<file path="src/rtl/sampler_pkg.sv">
// Shared state encoding, default widths and bank-index width helper for the
// multibank sampler writer.
package sampler_pkg;

    localparam int unsigned DEF_DATA_W = 12;
    localparam int unsigned DEF_ADDR_W = 11;

    typedef enum logic [1:0] {
        IDLE  = 2'd0,
        FILL  = 2'd1,
        STALL = 2'd2
    } state_t;

    function automatic int unsigned bank_w(input int unsigned n_banks);
        return (n_banks > 1) ? $clog2(n_banks) : 1;
    endfunction

endpackage

</file>
<file path="src/rtl/sampler_multibank_writer_if.sv">
// Capture, release and frame-RAM write bus of the multibank sampler writer.
interface sampler_multibank_writer_if
    import sampler_pkg::*;
#(
    parameter int unsigned DATA_W  = DEF_DATA_W,
    parameter int unsigned ADDR_W  = DEF_ADDR_W,
    parameter int unsigned N_BANKS = 2,
    parameter int unsigned OVR_W   = 16,
    parameter int unsigned BANK_W  = bank_w(N_BANKS)
);

    logic              enable;
    logic              sample_tick;
    logic [DATA_W-1:0] data;
    logic              rel_valid;
    logic [BANK_W-1:0] rel_bank;

    logic [ADDR_W-1:0]  addr;
    logic [DATA_W-1:0]  wr_data;
    logic [N_BANKS-1:0] wr_en;
    logic               start_round;
    logic               now_writing;
    logic               frame_ready;
    logic [BANK_W-1:0]  frame_bank;
    logic [N_BANKS-1:0] busy_mask;
    logic [OVR_W-1:0]   overrun;

    modport master (
        input  enable, sample_tick, data, rel_valid, rel_bank,
        output addr, wr_data, wr_en, start_round, now_writing,
               frame_ready, frame_bank, busy_mask, overrun
    );

    modport slave (
        output enable, sample_tick, data, rel_valid, rel_bank,
        input  addr, wr_data, wr_en, start_round, now_writing,
               frame_ready, frame_bank, busy_mask, overrun
    );

endinterface

</file>
<file path="src/rtl/decim_accumulator.sv">
// Block-average decimator: sums 2^DECIM_LOG2 ticks and flags the completing tick
// combinationally together with the truncated average.
module decim_accumulator
    import sampler_pkg::*;
#(
    parameter int unsigned DATA_W     = DEF_DATA_W,
    parameter int unsigned DECIM_LOG2 = 0
) (
    input  logic              clk,
    input  logic              rst,
    input  logic              tick,
    input  logic [DATA_W-1:0] data,
    input  logic              clear,
    output logic              group_done,
    output logic [DATA_W-1:0] avg
);

    localparam int unsigned ACC_W = DATA_W + DECIM_LOG2;
    localparam int unsigned CNT_W = (DECIM_LOG2 > 0) ? DECIM_LOG2 : 1;
    localparam logic [CNT_W-1:0] LAST = CNT_W'((1 << DECIM_LOG2) - 1);

    logic [ACC_W-1:0] acc;
    logic [ACC_W-1:0] sum;
    logic [CNT_W-1:0] cnt;

    always_comb begin
        sum        = acc + ACC_W'(data);
        group_done = tick && (cnt == LAST);
        avg        = DATA_W'(sum >> DECIM_LOG2);
    end

    always_ff @(posedge clk) begin
        if (rst || clear) begin
            acc <= '0;
            cnt <= '0;
        end else if (group_done) begin
            acc <= '0;
            cnt <= '0;
        end else if (tick) begin
            acc <= sum;
            cnt <= cnt + CNT_W'(1);
        end
    end

endmodule

</file>
<file path="src/rtl/sampler_multibank_writer.sv">
// Captures decimated ADC samples into ring-ordered frame banks, tracking consumer
// ownership of completed banks and counting groups dropped while stalled.
module sampler_multibank_writer
    import sampler_pkg::*;
#(
    parameter int unsigned DATA_W     = DEF_DATA_W,
    parameter int unsigned ADDR_W     = DEF_ADDR_W,
    parameter int unsigned N_BANKS    = 2,
    parameter int unsigned BANK_W     = bank_w(N_BANKS),
    parameter int unsigned DECIM_LOG2 = 0,
    parameter int unsigned OVR_W      = 16
) (
    input  logic clk,
    input  logic rst,
    sampler_multibank_writer_if.master bus
);

    localparam logic [ADDR_W-1:0] LAST_ADDR = '1;
    localparam logic [BANK_W-1:0] LAST_BANK = BANK_W'(N_BANKS - 1);
    localparam logic [OVR_W-1:0]  OVR_MAX   = '1;

    state_t             state, state_n;
    logic [BANK_W-1:0]  ptr, ptr_n, ptr_inc;
    logic [ADDR_W-1:0]  wptr, wptr_n;
    logic [N_BANKS-1:0] busy_rel, busy_n;
    logic [N_BANKS-1:0] wr_en_n;
    logic [ADDR_W-1:0]  addr_n;
    logic [DATA_W-1:0]  wr_data_n;
    logic               start_n;
    logic               frame_n;
    logic [BANK_W-1:0]  fbank_n;
    logic [OVR_W-1:0]   ovr_n;
    logic               acc_clear;
    logic               group_done;
    logic [DATA_W-1:0]  avg;

    // Nothing accumulates while idle or disabled, so a re-enable starts a clean group.
    assign acc_clear = !bus.enable || (state == IDLE);

    decim_accumulator #(
        .DATA_W     (DATA_W),
        .DECIM_LOG2 (DECIM_LOG2)
    ) u_decim (
        .clk        (clk),
        .rst        (rst),
        .tick       (bus.sample_tick),
        .data       (bus.data),
        .clear      (acc_clear),
        .group_done (group_done),
        .avg        (avg)
    );

    // Release applied combinationally so the FSM sees it in the same cycle.
    always_comb begin
        busy_rel = bus.busy_mask;
        if (bus.rel_valid && (32'(bus.rel_bank) < N_BANKS)) begin
            busy_rel[bus.rel_bank] = 1'b0;
        end
    end

    always_comb begin
        state_n   = state;
        ptr_n     = ptr;
        wptr_n    = wptr;
        busy_n    = busy_rel;
        ovr_n     = bus.overrun;
        wr_en_n   = '0;
        addr_n    = bus.addr;
        wr_data_n = bus.wr_data;
        start_n   = 1'b0;
        frame_n   = 1'b0;
        fbank_n   = bus.frame_bank;
        ptr_inc   = (ptr == LAST_BANK) ? '0 : ptr + BANK_W'(1);

        if (!bus.enable) begin
            state_n = IDLE;
            wptr_n  = '0;
        end else begin
            unique case (state)
                IDLE: begin
                    state_n = busy_rel[ptr] ? STALL : FILL;
                end
                FILL: begin
                    if (group_done) begin
                        wr_en_n   = N_BANKS'(1) << ptr;
                        addr_n    = wptr;
                        wr_data_n = avg;
                        start_n   = (wptr == '0);
                        if (wptr == LAST_ADDR) begin
                            frame_n     = 1'b1;
                            fbank_n     = ptr;
                            busy_n[ptr] = 1'b1;
                            ptr_n       = ptr_inc;
                            wptr_n      = '0;
                            state_n     = busy_n[ptr_inc] ? STALL : FILL;
                        end else begin
                            wptr_n = wptr + ADDR_W'(1);
                        end
                    end
                end
                STALL: begin
                    if (group_done && (bus.overrun != OVR_MAX)) begin
                        ovr_n = bus.overrun + OVR_W'(1);
                    end
                    if (!busy_rel[ptr]) begin
                        state_n = FILL;
                    end
                end
                default: state_n = IDLE;
            endcase
        end
    end

    always_ff @(posedge clk) begin
        if (rst) begin
            state           <= IDLE;
            ptr             <= '0;
            wptr            <= '0;
            bus.busy_mask   <= '0;
            bus.overrun     <= '0;
            bus.wr_en       <= '0;
            bus.addr        <= '0;
            bus.wr_data     <= '0;
            bus.start_round <= 1'b0;
            bus.frame_ready <= 1'b0;
            bus.frame_bank  <= '0;
            bus.now_writing <= 1'b0;
        end else begin
            state           <= state_n;
            ptr             <= ptr_n;
            wptr            <= wptr_n;
            bus.busy_mask   <= busy_n;
            bus.overrun     <= ovr_n;
            bus.wr_en       <= wr_en_n;
            bus.addr        <= addr_n;
            bus.wr_data     <= wr_data_n;
            bus.start_round <= start_n;
            bus.frame_ready <= frame_n;
            bus.frame_bank  <= fbank_n;
            bus.now_writing <= (state_n == FILL);
        end
    end

endmodule
</file>
<file path="src/flat_wrapper.sv">
// flat-port wrapper written by rule: the top's interface ports become plain ports
module sampler_multibank_writer_flat import sampler_pkg::*;
#(
    parameter int unsigned DATA_W     = DEF_DATA_W,
    parameter int unsigned ADDR_W     = DEF_ADDR_W,
    parameter int unsigned N_BANKS    = 2,
    parameter int unsigned BANK_W     = bank_w(N_BANKS),
    parameter int unsigned DECIM_LOG2 = 0,
    parameter int unsigned OVR_W      = 16
)
  (clk, rst, bus_enable, bus_sample_tick, bus_data, bus_rel_valid, bus_rel_bank, bus_addr, bus_wr_data, bus_wr_en, bus_start_round, bus_now_writing, bus_frame_ready, bus_frame_bank, bus_busy_mask, bus_overrun);
  sampler_multibank_writer_if #(.DATA_W(DATA_W), .ADDR_W(ADDR_W), .N_BANKS(N_BANKS), .OVR_W(OVR_W), .BANK_W(BANK_W)) bus_i ();
  input  logic clk;
  input  logic rst;
  input wire logic [$bits(bus_i.enable)-1:0] bus_enable;
  input wire logic [$bits(bus_i.sample_tick)-1:0] bus_sample_tick;
  input wire logic [$bits(bus_i.data)-1:0] bus_data;
  input wire logic [$bits(bus_i.rel_valid)-1:0] bus_rel_valid;
  input wire logic [$bits(bus_i.rel_bank)-1:0] bus_rel_bank;
  output wire logic [$bits(bus_i.addr)-1:0] bus_addr;
  output wire logic [$bits(bus_i.wr_data)-1:0] bus_wr_data;
  output wire logic [$bits(bus_i.wr_en)-1:0] bus_wr_en;
  output wire logic [$bits(bus_i.start_round)-1:0] bus_start_round;
  output wire logic [$bits(bus_i.now_writing)-1:0] bus_now_writing;
  output wire logic [$bits(bus_i.frame_ready)-1:0] bus_frame_ready;
  output wire logic [$bits(bus_i.frame_bank)-1:0] bus_frame_bank;
  output wire logic [$bits(bus_i.busy_mask)-1:0] bus_busy_mask;
  output wire logic [$bits(bus_i.overrun)-1:0] bus_overrun;
  assign bus_i.enable = bus_enable;
  assign bus_i.sample_tick = bus_sample_tick;
  assign bus_i.data = bus_data;
  assign bus_i.rel_valid = bus_rel_valid;
  assign bus_i.rel_bank = bus_rel_bank;
  assign bus_addr = bus_i.addr;
  assign bus_wr_data = bus_i.wr_data;
  assign bus_wr_en = bus_i.wr_en;
  assign bus_start_round = bus_i.start_round;
  assign bus_now_writing = bus_i.now_writing;
  assign bus_frame_ready = bus_i.frame_ready;
  assign bus_frame_bank = bus_i.frame_bank;
  assign bus_busy_mask = bus_i.busy_mask;
  assign bus_overrun = bus_i.overrun;
  sampler_multibank_writer #(.DATA_W(DATA_W), .ADDR_W(ADDR_W), .N_BANKS(N_BANKS), .BANK_W(BANK_W), .DECIM_LOG2(DECIM_LOG2), .OVR_W(OVR_W)) u_core (.clk(clk), .rst(rst), .bus(bus_i));
endmodule
</file>
<file path="config.mk">
export PLATFORM = ihp-sg13g2
export DESIGN_NAME = sampler_multibank_writer_flat
export DESIGN_NICKNAME = d
export VERILOG_FILES = /design/src/rtl/sampler_pkg.sv /design/src/rtl/sampler_multibank_writer_if.sv /design/src/rtl/decim_accumulator.sv /design/src/rtl/sampler_multibank_writer.sv /design/src/flat_wrapper.sv
export SDC_FILE = /design/constraint.sdc
export NUM_CORES = 1
export LEC_CHECK = 0
export ABC_CLOCK_PERIOD_IN_PS = 1400
export BUFFER_PORTS_ARGS = -buffer_cell sg13g2_buf_4
export CORE_UTILIZATION = 51
export CTS_CLUSTER_DIAMETER = 80
export CTS_CLUSTER_SIZE = 4
export DETAILED_ROUTE_END_ITERATION = 10
export PLACE_DENSITY = 0.77
export SETUP_SLACK_MARGIN = 0.15
export SYNTH_ARGS = -nofsm -noshare
export SYNTH_HDL_FRONTEND = slang
export SYNTH_SLANG_ARGS = --single-unit
</file>
<file path="constraint.sdc">
create_clock -name clk -period 1.4 [get_ports clk]
set_input_delay 0.28 -clock clk [delete_from_list [all_inputs] [get_ports clk]]
set_output_delay 0.28 -clock clk [all_outputs]
set_load 0.005 [all_outputs]
</file>
==> out/metrics.yaml, run 1 <==
cts:
  cts_tree: "built"
  cts.htree.levels: 4
  cts.sinks: 73
  insertion_delay_ns: 0.33
  numCtsBuffers: 17
  clockRootBuffer: "buf_4"
  clk_path_buf_depth: 2
  cts.clk_slew.worst_paths_ns: 0.03
  hold_buffers: 0
logic_synthesis:
  synth-seq-area-share: 0.499
  synthTopCellsByCount: "dfrbpq_1, nand2_1, nor2_1"
  synth_top_area_frac: 0.499
  synthFlopType: "dfrbpq_1"
  yosysWarnings: 1
  yosysMostFrequentCell: "dfrbpq_1"
  synth_cell_type_count: 35
  synth_area_per_cell_um2: 16.0
  ys_top_cells_by_area: "dfrbpq_1, nand2_1, nor2_1, xnor2_1, a21oi_1"
  synth_area_mm2: 0.00716
  ys_ff_latch: 73
  yosys.area.top_type: "dfrbpq_1"
  synthCells: 448
power_and_ir_drop:
  power_frac_seq: 0.630
  p_leak_nw: 293
  pwr-share-comb: 0.048
  swShare: 0.157
  fin_total_pwr_mw: 4.52
  clkPwrFrac: 0.322
  intPower_mw: 3.81
  p_sw_mw: 0.710
  ir_drop_uv: 4990
  power-per-cell-area_mw_per_mm2: 462
cells_and_area:
  post-route-util: 0.730
  post_route_cells_drive_above_1_share: 0.231
  diodes: 0
  stdcell_count: 680
  syn2layout_area_growth_pct: 36.4
  num-fill-cells: 609
  nNetsFinal: 693
sta:
  setup_slack_ns: -0.207
  fin_hold_ws_ns: 0.178
  drv_fanout: 1
  hold_viol: 0
  fin_crit_ns: 1.61
  fin_tns_setup_ns: -3.05
  worst_slew_pin_slew_ns: 0.223
  rsz0062_at_grt: "yes"
  clock_skew_ns: 0.00326
  fin_crit_sh: 1.15
  maxSlewViolCount: 0
  relSlewSlack: 0.911
  max_freq_ghz: 0.622
  setup_viol: 18
setup_path:
  r2r-start: "u_core.u_decim.acc[1]"
  path_buf_inv: 4
  reg2regPathDepth: 12
  worstSetupStartpointType: "flop"
  critPathKind: "flop to flop"
  r2r-end: "u_core.u_decim.acc[11]"
  crit_fanout: 5
  crit_chain: "o21ai_1 -> o21ai_1 -> buf_1 -> nand4_1 -> buf_4 -> buf_1 -> a21oi_2 -> nor4_2 -> o21ai_1 -> buf_1 -> a21oi_2 -> mux2_1"
  cp-end-kind: "flop"
  arrival_ns: 1.82
  crit_path_top_delay_cell: "dfrbpq_2"
  critPathTopFamily: "compound AO/OA/AOI/OAI gates"
  cp.required_ns: 1.62
  cp_slowest_stage_delay_ns: 0.20
  r2r_slack_ns: -0.21
global_routing:
  grt_use_total: 0.0833
  grt_pass1_vias: 3599
  grt_use_metal4: 0
  busiest_layer: "Metal2"
  grt_overflow: 0
  use_metal3: 0.117
  grtUsagemetal2: 0.230
  grt_antenna_before_repair: 0
  grt_max_degree: 17
  grt_first_pass_wirelength_mm: 22.6
route:
  drt_drc_violations_left: 0
  drt_pass1_iterations: 4
  drt_iter0_drc: 235
  final_antenna_net_count: 0
  vias: 3579
  wl_mm: 14.1
  wl_per_cell_um: 20.7
  avgViaCountPerCell: 5.26
floorplanning:
  top_level_ports: 65
  rows: 30
  dieHeight_um: 154
  design.core.area_mm2: 0.0134
  initial_core_util: 0.535
  taps: 0
  die_w_um: 154
  dieArea_mm2: 0.0236
status:
  status: "finished, violations left"
  violations: "fanout limit, setup timing"
placement:
  port-buffer-count: 64
  place_inst: 615
  gp_congestion: 0.480
  hpwl_mm: 10.4
worst_hold_path:
  holdPathEnd: "u_core.state[1]"
  hold_depth: 3
  min_path_type: "input port to flop"
  hold_start: "rst"
job:
  drv_cap: 0
[how the worst max path moves through the flow]
stage | startpoint | end | cells past startpoint
3_5_place_dp | bus_data[0] | u_core.u_decim.acc[10] | 10
3_3_place_gp | bus_data[0] | u_core.u_decim.acc[10] | 10
5_1_grt | u_core.u_decim.acc[1] | u_core.bus.wr_data[6] | 10
4_1_cts | u_core.u_decim.acc[1] | u_core.u_decim.acc[10] | 9
6_report | u_core.u_decim.acc[1] | u_core.u_decim.acc[11] | 12
2_1_floorplan | bus_data[1] | u_core.u_decim.acc[10] | 9
[flip-flops by register name, indices dropped and copies added (netlist names)]
| register | flops |
|---|---|
| u_core.bus.addr | 11 |
| u_core.ptr | 1 |
| u_core.u_decim.cnt | 1 |
| u_core.bus.frame_ready | 1 |
| u_core.wptr | 11 |
| u_core.u_decim.acc | 12 |
| u_core.state | 2 |
| u_core.bus.wr_en | 2 |
| u_core.bus.busy_mask | 2 |
| u_core.bus.overrun | 16 |
| u_core.bus.start_round | 1 |
| u_core.bus.wr_data | 12 |
| u_core.bus.frame_bank | 1 |
[per-layer routing]
metal   wire length (um)  up-vias
Metal5                 0        -
Metal4               349        0
Metal3              5380       80
Metal2              8340     1563
Metal1                 -     1936
[cell usage in the layout (no fill, tap or decap), types with 3 or more instances in the layout]
| cell | count |
|---|---|
| a21oi_1 | 31 |
| a21oi_2 | 9 |
| a221oi_1 | 6 |
| and2_1 | 7 |
| and2_2 | 4 |
| and3_1 | 4 |
| buf_1 | 78 |
| buf_2 | 18 |
| buf_4 | 66 |
| buf_8 | 20 |
| dfrbpq_1 | 60 |
| dfrbpq_2 | 13 |
| inv_1 | 23 |
| mux2_1 | 5 |
| nand2_1 | 62 |
| nand2_2 | 7 |
| nand2b_1 | 5 |
| nand3_1 | 12 |
| nand4_1 | 9 |
| nor2_1 | 54 |
| nor2_2 | 3 |
| nor2b_2 | 3 |
| nor3_1 | 8 |
| nor3_2 | 4 |
| nor4_2 | 4 |
| o21ai_1 | 24 |
| or2_2 | 3 |
| or3_1 | 4 |
| tiehi | 73 |
| xnor2_1 | 27 |
| xor2_1 | 18 |
[per-stage QoR]
stage | area [um^2] | setup slack (ns)
floorplan | 7700 | -0.0499
finish | 9770 | -0.207
global placement | 8820 | -0.227
global route | 9770 | -0.322
CTS | 9450 | -0.101
detailed placement | 8820 | -0.264
[worst reg2reg max path: cells and delay by family, from the launching register on]
family | cells | stage delay (ns)
AOI/OAI and AO/OA | 5 | 0.52
buffers and inverters | 4 | 0.37
DFF | 1 | 0.20
muxes | 1 | 0.16
and+or+nand+nor | 2 | 0.22
[power by group through the flow]
stage	registers, mW	logic [mW]	clock network (mW)
after CTS	2.84	0.201	1.48
final	2.85	0.216	1.45
after floorplan	2.87	0.114	0
after detailed placement	2.87	0.196	0
after global routing	2.85	0.240	1.58
after global placement	2.87	0.190	0
[area by class of cell]
type                       instances  area (um^2)  area share
clock buffer                      17          392      0.0401
clock inverter                     7         38.1     0.00390
inverter                          17         98.0      0.0100
multi-input combinational        328         3340       0.342
sequential                        73         3600       0.368
tie                               73          530      0.0542
timing repair buffer             165         1770       0.181
[cell families (layout without fill, tap and decap cells)]
logic type | Yosys count | in the layout | synth area share
compound gates | 75 | 75 | 0.102
simple gates | 203 | 203 | 0.239
other cells | 1 | 73 | 0.00101
flops | 73 | 73 | 0.499
buf+inv | 46 | 206 | 0.0550
mux | 5 | 5 | 0.0127
xor+xnor | 45 | 45 | 0.0912
[timing repair]
action | 4_1_cts | 5_1_grt
setup endpoints to repair | 24 | 53
resized for setup | 11 | 47
setup buffers | 22 | 19
pin swaps | 31 | 43
(Power assumes the default switching activity.)
==> run 2: changes to the inputs <==
--- a/config.mk
+++ b/config.mk
@@ -15,4 +15,5 @@
 export SETUP_SLACK_MARGIN = 0.15
 export SYNTH_ARGS = -nofsm -noshare
 export SYNTH_HDL_FRONTEND = slang
+export SYNTH_HIERARCHICAL = 1
 export SYNTH_SLANG_ARGS = --single-unit
==> run 2 against run 1 <==
  * The run still ends with fanout limit, setup timing unresolved
  * Design area rose by 0.37%
  * Die area rose by 2.9%
  * Clock power barely moved
  * Sequential power barely moved
==> out/metrics.yaml, run 2 <==
status:
  status: "finished, violations left"
  violations: "fanout limit, setup timing"
setup_path:
  crit_chain: "a22oi_1 -> o21ai_1 -> a221oi_1 -> o21ai_1 -> nand4_1 -> a221oi_1 -> buf_2 -> buf_8 -> buf_2 -> nor2b_2 -> nor3_1 -> nor4_1"
  r2r_slack_ns: -0.38  # -0.17 ns
  critPathKind: "flop to flop"
  cp-end-kind: "flop"
  endpoint: "u_core/u_decim/acc[11]"
  crit_fanout: 4  # -1
  cp_slowest_stage_delay_ns: 0.19  # about the same
  r2r-end: "u_core/u_decim/acc[11]"
  cp.required_ns: 1.59  # -0.03 ns
  crit_path_top_delay_cell: "dfrbpq_2"
  arrival_ns: 1.97  # +0.15 ns
  worstSetupStartpointType: "flop"
  crit_start: "u_core/u_decim/acc[1]"
  reg2regPathDepth: 12  # unchanged
  r2r-start: "u_core/u_decim/acc[1]"
cells_and_area:
  largest_reg_flops: 16  # unchanged
  syn2layout_area_growth_pct: 31.9
  num-fill-cells: 663  # +8.9%
  final_cell_mix: "tiehi, nand2_1, dfrbpq_1, buf_4, buf_1"
  diodes: 0  # unchanged
  post_route_cells_drive_above_1_share: 0.170  # -0.0611
  design_area_mm2: 0.00981  # +0.37%
  final_common_cell: "tiehi"
  largest_register: "u_core/bus.overrun"
  reg_top3: "u_core/bus.overrun: 16 flops, u_core/bus.wr_data: 12 flops, u_core/u_decim/acc: 12 flops"
  nNetsFinal: 702  # +1.3%
logic_synthesis:
  ys_ff_latch: 73  # unchanged
  synthCells: 483  # +7.8%
  yosysMostFrequentCell: "nand2_1"
  yosys.area.top_type: "dfrbpq_1"
  synth_cell_type_count: 33  # -5.7%
  synthFlopType: "dfrbpq_1"
  yosysWarnings: 5  # +4
  synth_area_mm2: 0.00744  # +3.8%
  synth_area_per_cell_um2: 15.4  # -3.7%
  synth-seq-area-share: 0.481  # -0.0183
  synth_top_area_frac: 0.481  # -0.0183
  ys_top_cells_by_area: "dfrbpq_1, nand2_1, a21oi_1, nor2_1, xnor2_1"
  synthTopCellsByCount: "nand2_1, dfrbpq_1, nor2_1"
route:
  drt_pass1_iterations: 5  # +1
  wl_mm: 14.6  # +4.1%
  avgViaCountPerCell: 5.71  # +8.5%
  dr_wl_metal3_mm: 5.75  # +6.9%
  vias: 3935  # +9.9%
  wirelength_metal2_mm: 8.10  # -3.0%
  top_layer: "Metal5"
  final_antenna_net_count: 0  # unchanged
  drt_iter0_drc: 337  # +43%
  wl_per_cell_um: 21.3  # +2.7%
  drt_drc_violations_left: 0  # unchanged
  routed-wl-metal4_um: 779  # +120%
sta:
  maxSlewViolCount: 0  # unchanged
  clock_skew_ns: 0.00584  # +0.00259 ns
  setup_viol: 12  # -6
  hold_viol: 0  # unchanged
  drv_fanout: 1  # unchanged
  fin_hold_ws_ns: 0.126  # -0.0526 ns
  rsz0062_at_grt: "yes"
  fin_crit_sh: 1.27  # +0.121
  setup_slack_ns: -0.376  # -0.170 ns
  relSlewSlack: 0.881  # -0.0303
  fin_crit_ns: 1.78  # +0.170 ns
  max_freq_ghz: 0.563  # -9.6%
  worst_slew_pin_slew_ns: 0.299  # +0.0761 ns
job:
  drv_cap: 0  # unchanged
worst_hold_path:
  min_path_type: "input port to flop"
cts:
  cts.sinks: 73  # unchanged
  hold_buffers: 0  # unchanged
  cts.clk_slew.worst_paths_ns: 0.03  # about the same
  cts_tree: "built"
  clk_path_buf_depth: 2  # unchanged
  insertion_delay_ns: 0.33  # about the same
  numCtsBuffers: 17  # unchanged
  cts.htree.levels: 4  # unchanged
  clockRootBuffer: "buf_4"
floorplanning:
  taps: 0  # unchanged
  dieArea_mm2: 0.0243  # +2.9%
  design.core.area_mm2: 0.0141  # +5.4%
  initial_core_util: 0.527  # -0.00829
  rows: 31  # +3.3%
  top_level_ports: 65  # unchanged
  dieHeight_um: 156  # +1.5%
  die_w_um: 156  # +1.5%
power_and_ir_drop:
  p_leak_nw: 331  # +13%
  fin_total_pwr_mw: 4.50  # -0.45%
  ir_drop_uv: 11700  # +140%
  power-per-cell-area_mw_per_mm2: 459  # -0.82%
global_routing:
  grt_max_degree: 17  # unchanged
  grt_antenna_before_repair: 0  # unchanged
  grt_overflow: 0  # unchanged
  grt_first_pass_wirelength_mm: 23.7  # +4.8%
  grt_use_total: 0.0843  # +0.000955
  grt_pass1_vias: 3779  # +5.0%
placement:
  gp_congestion: 0.495  # +3.1%
  place_area_mm2: 0.00921  # +4.5%
  port-buffer-count: 64  # unchanged
  hpwl_mm: 11.4  # +9.6%
[run 2: area by class of cell]
| cell class | count | area (um^2) | share of cell area |
|---|---|---|---|
| repair buffers | 137 | 1530 | 0.156 |
| tie cells | 73 | 530 | 0.0540 |
| inverters | 17 | 92.5 | 0.00944 |
| multi-input cells | 365 | 3640 | 0.371 |
| clock inverters | 7 | 38.1 | 0.00389 |
| flip-flops and latches | 73 | 3580 | 0.365 |
| clock buffers | 17 | 392 | 0.0400 |
[run 2: critical path: cells and delay by family, from the launching register on]
kind / cells / cell delay, ns
flops: 1 / 0.19
simple gates: 4 / 0.41
buf+inv: 3 / 0.29
compound gates: 5 / 0.75
[run 2: logic make-up (layout without fill, tap and decap cells)]
kind of cell / Yosys count / after routing / synth area share
XOR/XNOR: 35 / 35 / 0.0683
buffers and inverters: 43 / 178 / 0.0425
other: 2 / 73 / 0.00195
AND/OR/NAND/NOR: 240 / 240 / 0.281
flip-flops: 73 / 73 / 0.481
multiplexers: 9 / 9 / 0.0222
AO/OA/AOI/OAI: 81 / 81 / 0.103
[run 2: through the flow]
stage / instances / TNS (ns) / util / worst slack [ns]
CTS: 679 / -2.26 / 0.684 / -0.363
finish: 689 / -2.69 / 0.695 / -0.376
floorplan: 554 / -1.49 / - / -0.285
global placement: 653 / -3.15 / 0.652 / -0.413
global route: 689 / -4.69 / 0.695 / -0.582
detailed placement: 653 / -4.49 / 0.652 / -0.534
[run 2: timing repair]
action | CTS | global route
gates resized for setup | 2 | 11
setup endpoints to repair | 17 | 30
setup buffers | 2 | 10
cloned | 0 | 0
pin swaps | 2 | 7
[run 2: routing by layer]
metal   vias up  global-route usage
Metal1     2022                   -
Metal2     1769               0.233
Metal3      142               0.117
Metal4        2                   0
Metal5        -                   0
[run 2: report_power, final]
group | switching [mW] | internal, mW
logic | 0.129 | 0.0856
clock network | 0.567 | 0.874
registers | 0.00652 | 2.84
[run 2: worst min path at each step]
stage	to	startpoint	cells after the start	slack (ns)
final	u_core/u_decim/cnt	rst	2	0.13
after global routing	u_core/u_decim/cnt	rst	2	0.11
after CTS	u_core/u_decim/cnt	rst	2	0.12
after detailed placement	u_core/u_decim/cnt	u_core/u_decim/cnt	2	0.28
after global placement	u_core/u_decim/cnt	u_core/u_decim/cnt	2	0.28
after floorplan	u_core/u_decim/cnt	u_core/u_decim/cnt	2	0.26
==> run 3: changes to the inputs <==
--- a/config.mk
+++ b/config.mk
@@ -7,11 +7,10 @@
 export LEC_CHECK = 0
 export ABC_CLOCK_PERIOD_IN_PS = 1400
 export BUFFER_PORTS_ARGS = -buffer_cell sg13g2_buf_4
-export CORE_UTILIZATION = 51
+export CORE_UTILIZATION = 40
 export CTS_CLUSTER_DIAMETER = 80
 export CTS_CLUSTER_SIZE = 4
 export DETAILED_ROUTE_END_ITERATION = 10
-export PLACE_DENSITY = 0.77
 export SETUP_SLACK_MARGIN = 0.15
 export SYNTH_ARGS = -nofsm -noshare
 export SYNTH_HDL_FRONTEND = slang
==> run 3 against run 2 <==
  * The flow still finishes with violations (fanout limit, setup timing)
  * Flip-flop and latch count unchanged
  * Critical path depth increased by 9
  * Power increased by 0.69%
  * Cell count increased by 3.0%
  * Routed wire length increased by 1.9%
  * Register-to-register slack got worse by 0.22 ns
  * Design area increased by 1.7%
  * Worst hold slack got worse by 0.013 ns
  * Non-clock buffer count increased by 21
  * Core utilization decreased by 14 points
==> out/metrics.yaml, run 3 (same netlist as run 2, synthesis figures left out) <==
floorplanning:
  top_level_ports: 65  # unchanged
  design.core.area_mm2: 0.0180  # +27%
  dieArea_mm2: 0.0294  # +21%
  dieHeight_um: 171  # +10%
  initial_core_util: 0.414  # -0.113
  taps: 0  # unchanged
  rows: 35  # +13%
  die_w_um: 171  # +10%
sta:
  drv_fanout: 1  # unchanged
  worst_slew_pin_slew_ns: 0.280  # -0.0199 ns
  fin_crit_sh: 1.42  # +0.156
  maxSlewViolCount: 0  # unchanged
  max_freq_ghz: 0.501  # -11%
  relSlewSlack: 0.889  # +0.00795
  setup_slack_ns: -0.594  # -0.218 ns
  setup_viol: 16  # +4
  fin_tns_setup_ns: -4.80  # -2.11 ns
  fin_crit_ns: 1.99  # +0.218 ns
  hold_viol: 0  # unchanged
  rsz0062_at_grt: "yes"
  clock_skew_ns: 0.00683  # +0.000983 ns
  fin_hold_ws_ns: 0.113  # -0.0125 ns
route:
  wl_mm: 14.9  # +1.9%
  drt_drc_violations_left: 0  # unchanged
  wl_per_cell_um: 21.0  # -1.1%
  avgViaCountPerCell: 5.39  # -5.6%
  final_antenna_net_count: 0  # unchanged
  drt_iter0_drc: 230  # -32%
  drt_pass1_iterations: 4  # -1
  vias: 3826  # -2.8%
setup_path:
  cp.required_ns: 1.60  # about the same
  crit_fanout: 3  # -1
  crit_start: "u_core/u_decim/acc[1]"
  r2r-end: "u_core/bus.wr_data[3]"
  r2r_slack_ns: -0.59  # -0.22 ns
  cp-end-kind: "flop"
  worstSetupStartpointType: "flop"
  arrival_ns: 2.20  # +0.23 ns
  critPathKind: "flop to flop"
  endpoint: "u_core/bus.wr_data[3]"
  reg2regPathDepth: 21  # +9
  r2r-start: "u_core/u_decim/acc[1]"
cts:
  insertion_delay_ns: 0.33  # about the same
  clk_path_buf_depth: 2  # unchanged
  clockRootBuffer: "buf_4"
  hold_buffers: 0  # unchanged
  cts.htree.levels: 4  # unchanged
  cts.sinks: 73  # unchanged
  cts.clk_slew.worst_paths_ns: 0.03  # about the same
  numCtsBuffers: 17  # unchanged
  cts_tree: "built"
power_and_ir_drop:
  ir_drop_uv: 7530  # -36%
  power-per-cell-area_mw_per_mm2: 454  # -1.0%
  p_leak_nw: 552  # +67%
placement:
  port-buffer-count: 64  # unchanged
  place_inst: 658  # +0.77%
  gp_congestion: 0.487  # -1.5%
  place_area_mm2: 0.00925  # +0.39%
  hpwl_mm: 11.3  # -0.21%
cells_and_area:
  post-route-util: 0.555  # -0.140
  syn2layout_area_growth_pct: 34.1
  final_common_cell: "buf_1"
  num-fill-cells: 1005  # +52%
  final_cell_mix: "buf_1, tiehi, dfrbpq_1, nand2_1, buf_4"
  diodes: 0  # unchanged
  design_area_mm2: 0.00997  # +1.7%
  reg_top3: "u_core/bus.overrun: 16 flops, u_core/bus.wr_data: 12 flops, u_core/u_decim/acc: 12 flops"
  post_route_cells_drive_above_1_share: 0.179  # +0.00906
  largest_reg_flops: 16  # unchanged
  nNetsFinal: 723  # +3.0%
  stdcell_count: 710  # +3.0%
  largest_register: "u_core/bus.overrun"
global_routing:
  grt_use_total: 0.0715  # -0.0127
  grt_first_pass_wirelength_mm: 24.2  # +2.2%
  grt_max_degree: 17  # unchanged
  grt_antenna_before_repair: 0  # unchanged
  grt_pass1_vias: 3883  # +2.8%
  grt_overflow: 0  # unchanged
status:
  status: "finished, violations left"
  violations: "fanout limit, setup timing"
job:
  drv_cap: 0  # unchanged
worst_hold_path:
  min_path_type: "input port to flop"
  hold_start: "rst"
run 3: cell count changes in the layout (fill, tap and decap cells not counted), moves of 3 or more:
| cell | previous run | this run |
|---|---|---|
| buf_2 | 6 | 15 |
| buf_1 | 62 | 76 |
| nor3_2 | 5 | 8 |
| nor2_2 | 1 | 4 |
| nor3_1 | 15 | 12 |
| nor2_1 | 54 | 51 |
run 3: worst min path at each step:
| stage | end | cells past startpoint | slack (ns) |
|---|---|---|---|
| floorplan | u_core/u_decim/cnt | 2 | 0.26 |
| global placement | u_core/u_decim/cnt | 2 | 0.28 |
| detailed placement | u_core/u_decim/cnt | 2 | 0.28 |
| CTS | u_core/bus.wr_data[11] | 2 | 0.1 |
| global route | u_core/bus.wr_data[11] | 2 | 0.09 |
| finish | u_core/bus.wr_data[11] | 2 | 0.11 |
run 3: metrics by stage:
stage / setup slack (ns) / power (mW)
finish: -0.594 / 4.53
global placement: -0.426 / 3.07
global route: -0.733 / 4.70
CTS: -0.432 / 4.57
floorplan: -0.285 / 2.99
detailed placement: -0.586 / 3.08
run 3: cell type report:
class,count,area [um^2],area share
clock inverter,7,38.1,0.00382
timing repair buffer,158,1680,0.168
tie,73,530,0.0531
clock buffer,17,392,0.0393
sequential,73,3580,0.359
multi-input combinational,365,3670,0.367
inverter,17,92.5,0.00928
run 3: critical path: stages (launching register included):
cell,delay (ns)
dfrbpq_2,0.20
a22oi_1,0.10
o21ai_1,0.13
buf_1,0.10
buf_1,0.07
buf_2,0.08
buf_2,0.07
buf_2,0.07
buf_2,0.07
buf_1,0.07
buf_1,0.07
buf_2,0.07
buf_2,0.07
buf_1,0.07
buf_1,0.07
buf_1,0.08
buf_1,0.07
buf_2,0.08
nand2_2,0.05
xnor2_1,0.14
nand2_1,0.08
a21oi_1,0.07
run 3: per-layer routing:
layer   GRT usage  vias to the layer above  wire (um)
Metal1          -                     2072          -
Metal2      0.190                     1684       8580
Metal3      0.104                       70       5980
Metal4    0.00186                        0        372
Metal5          0                        -          0
run 3: where the power goes:
group          internal (mW)  switching (mW)  total (mW)
Combinational         0.0884           0.129       0.218
Clock                  0.875           0.594        1.47
Sequential              2.83         0.00631        2.84
run 3: timing repair:
action,4_1_cts,5_1_grt
setup endpoints to repair,17,35
gates resized for setup,3,21
setup buffers,19,9
pin swaps,13,15
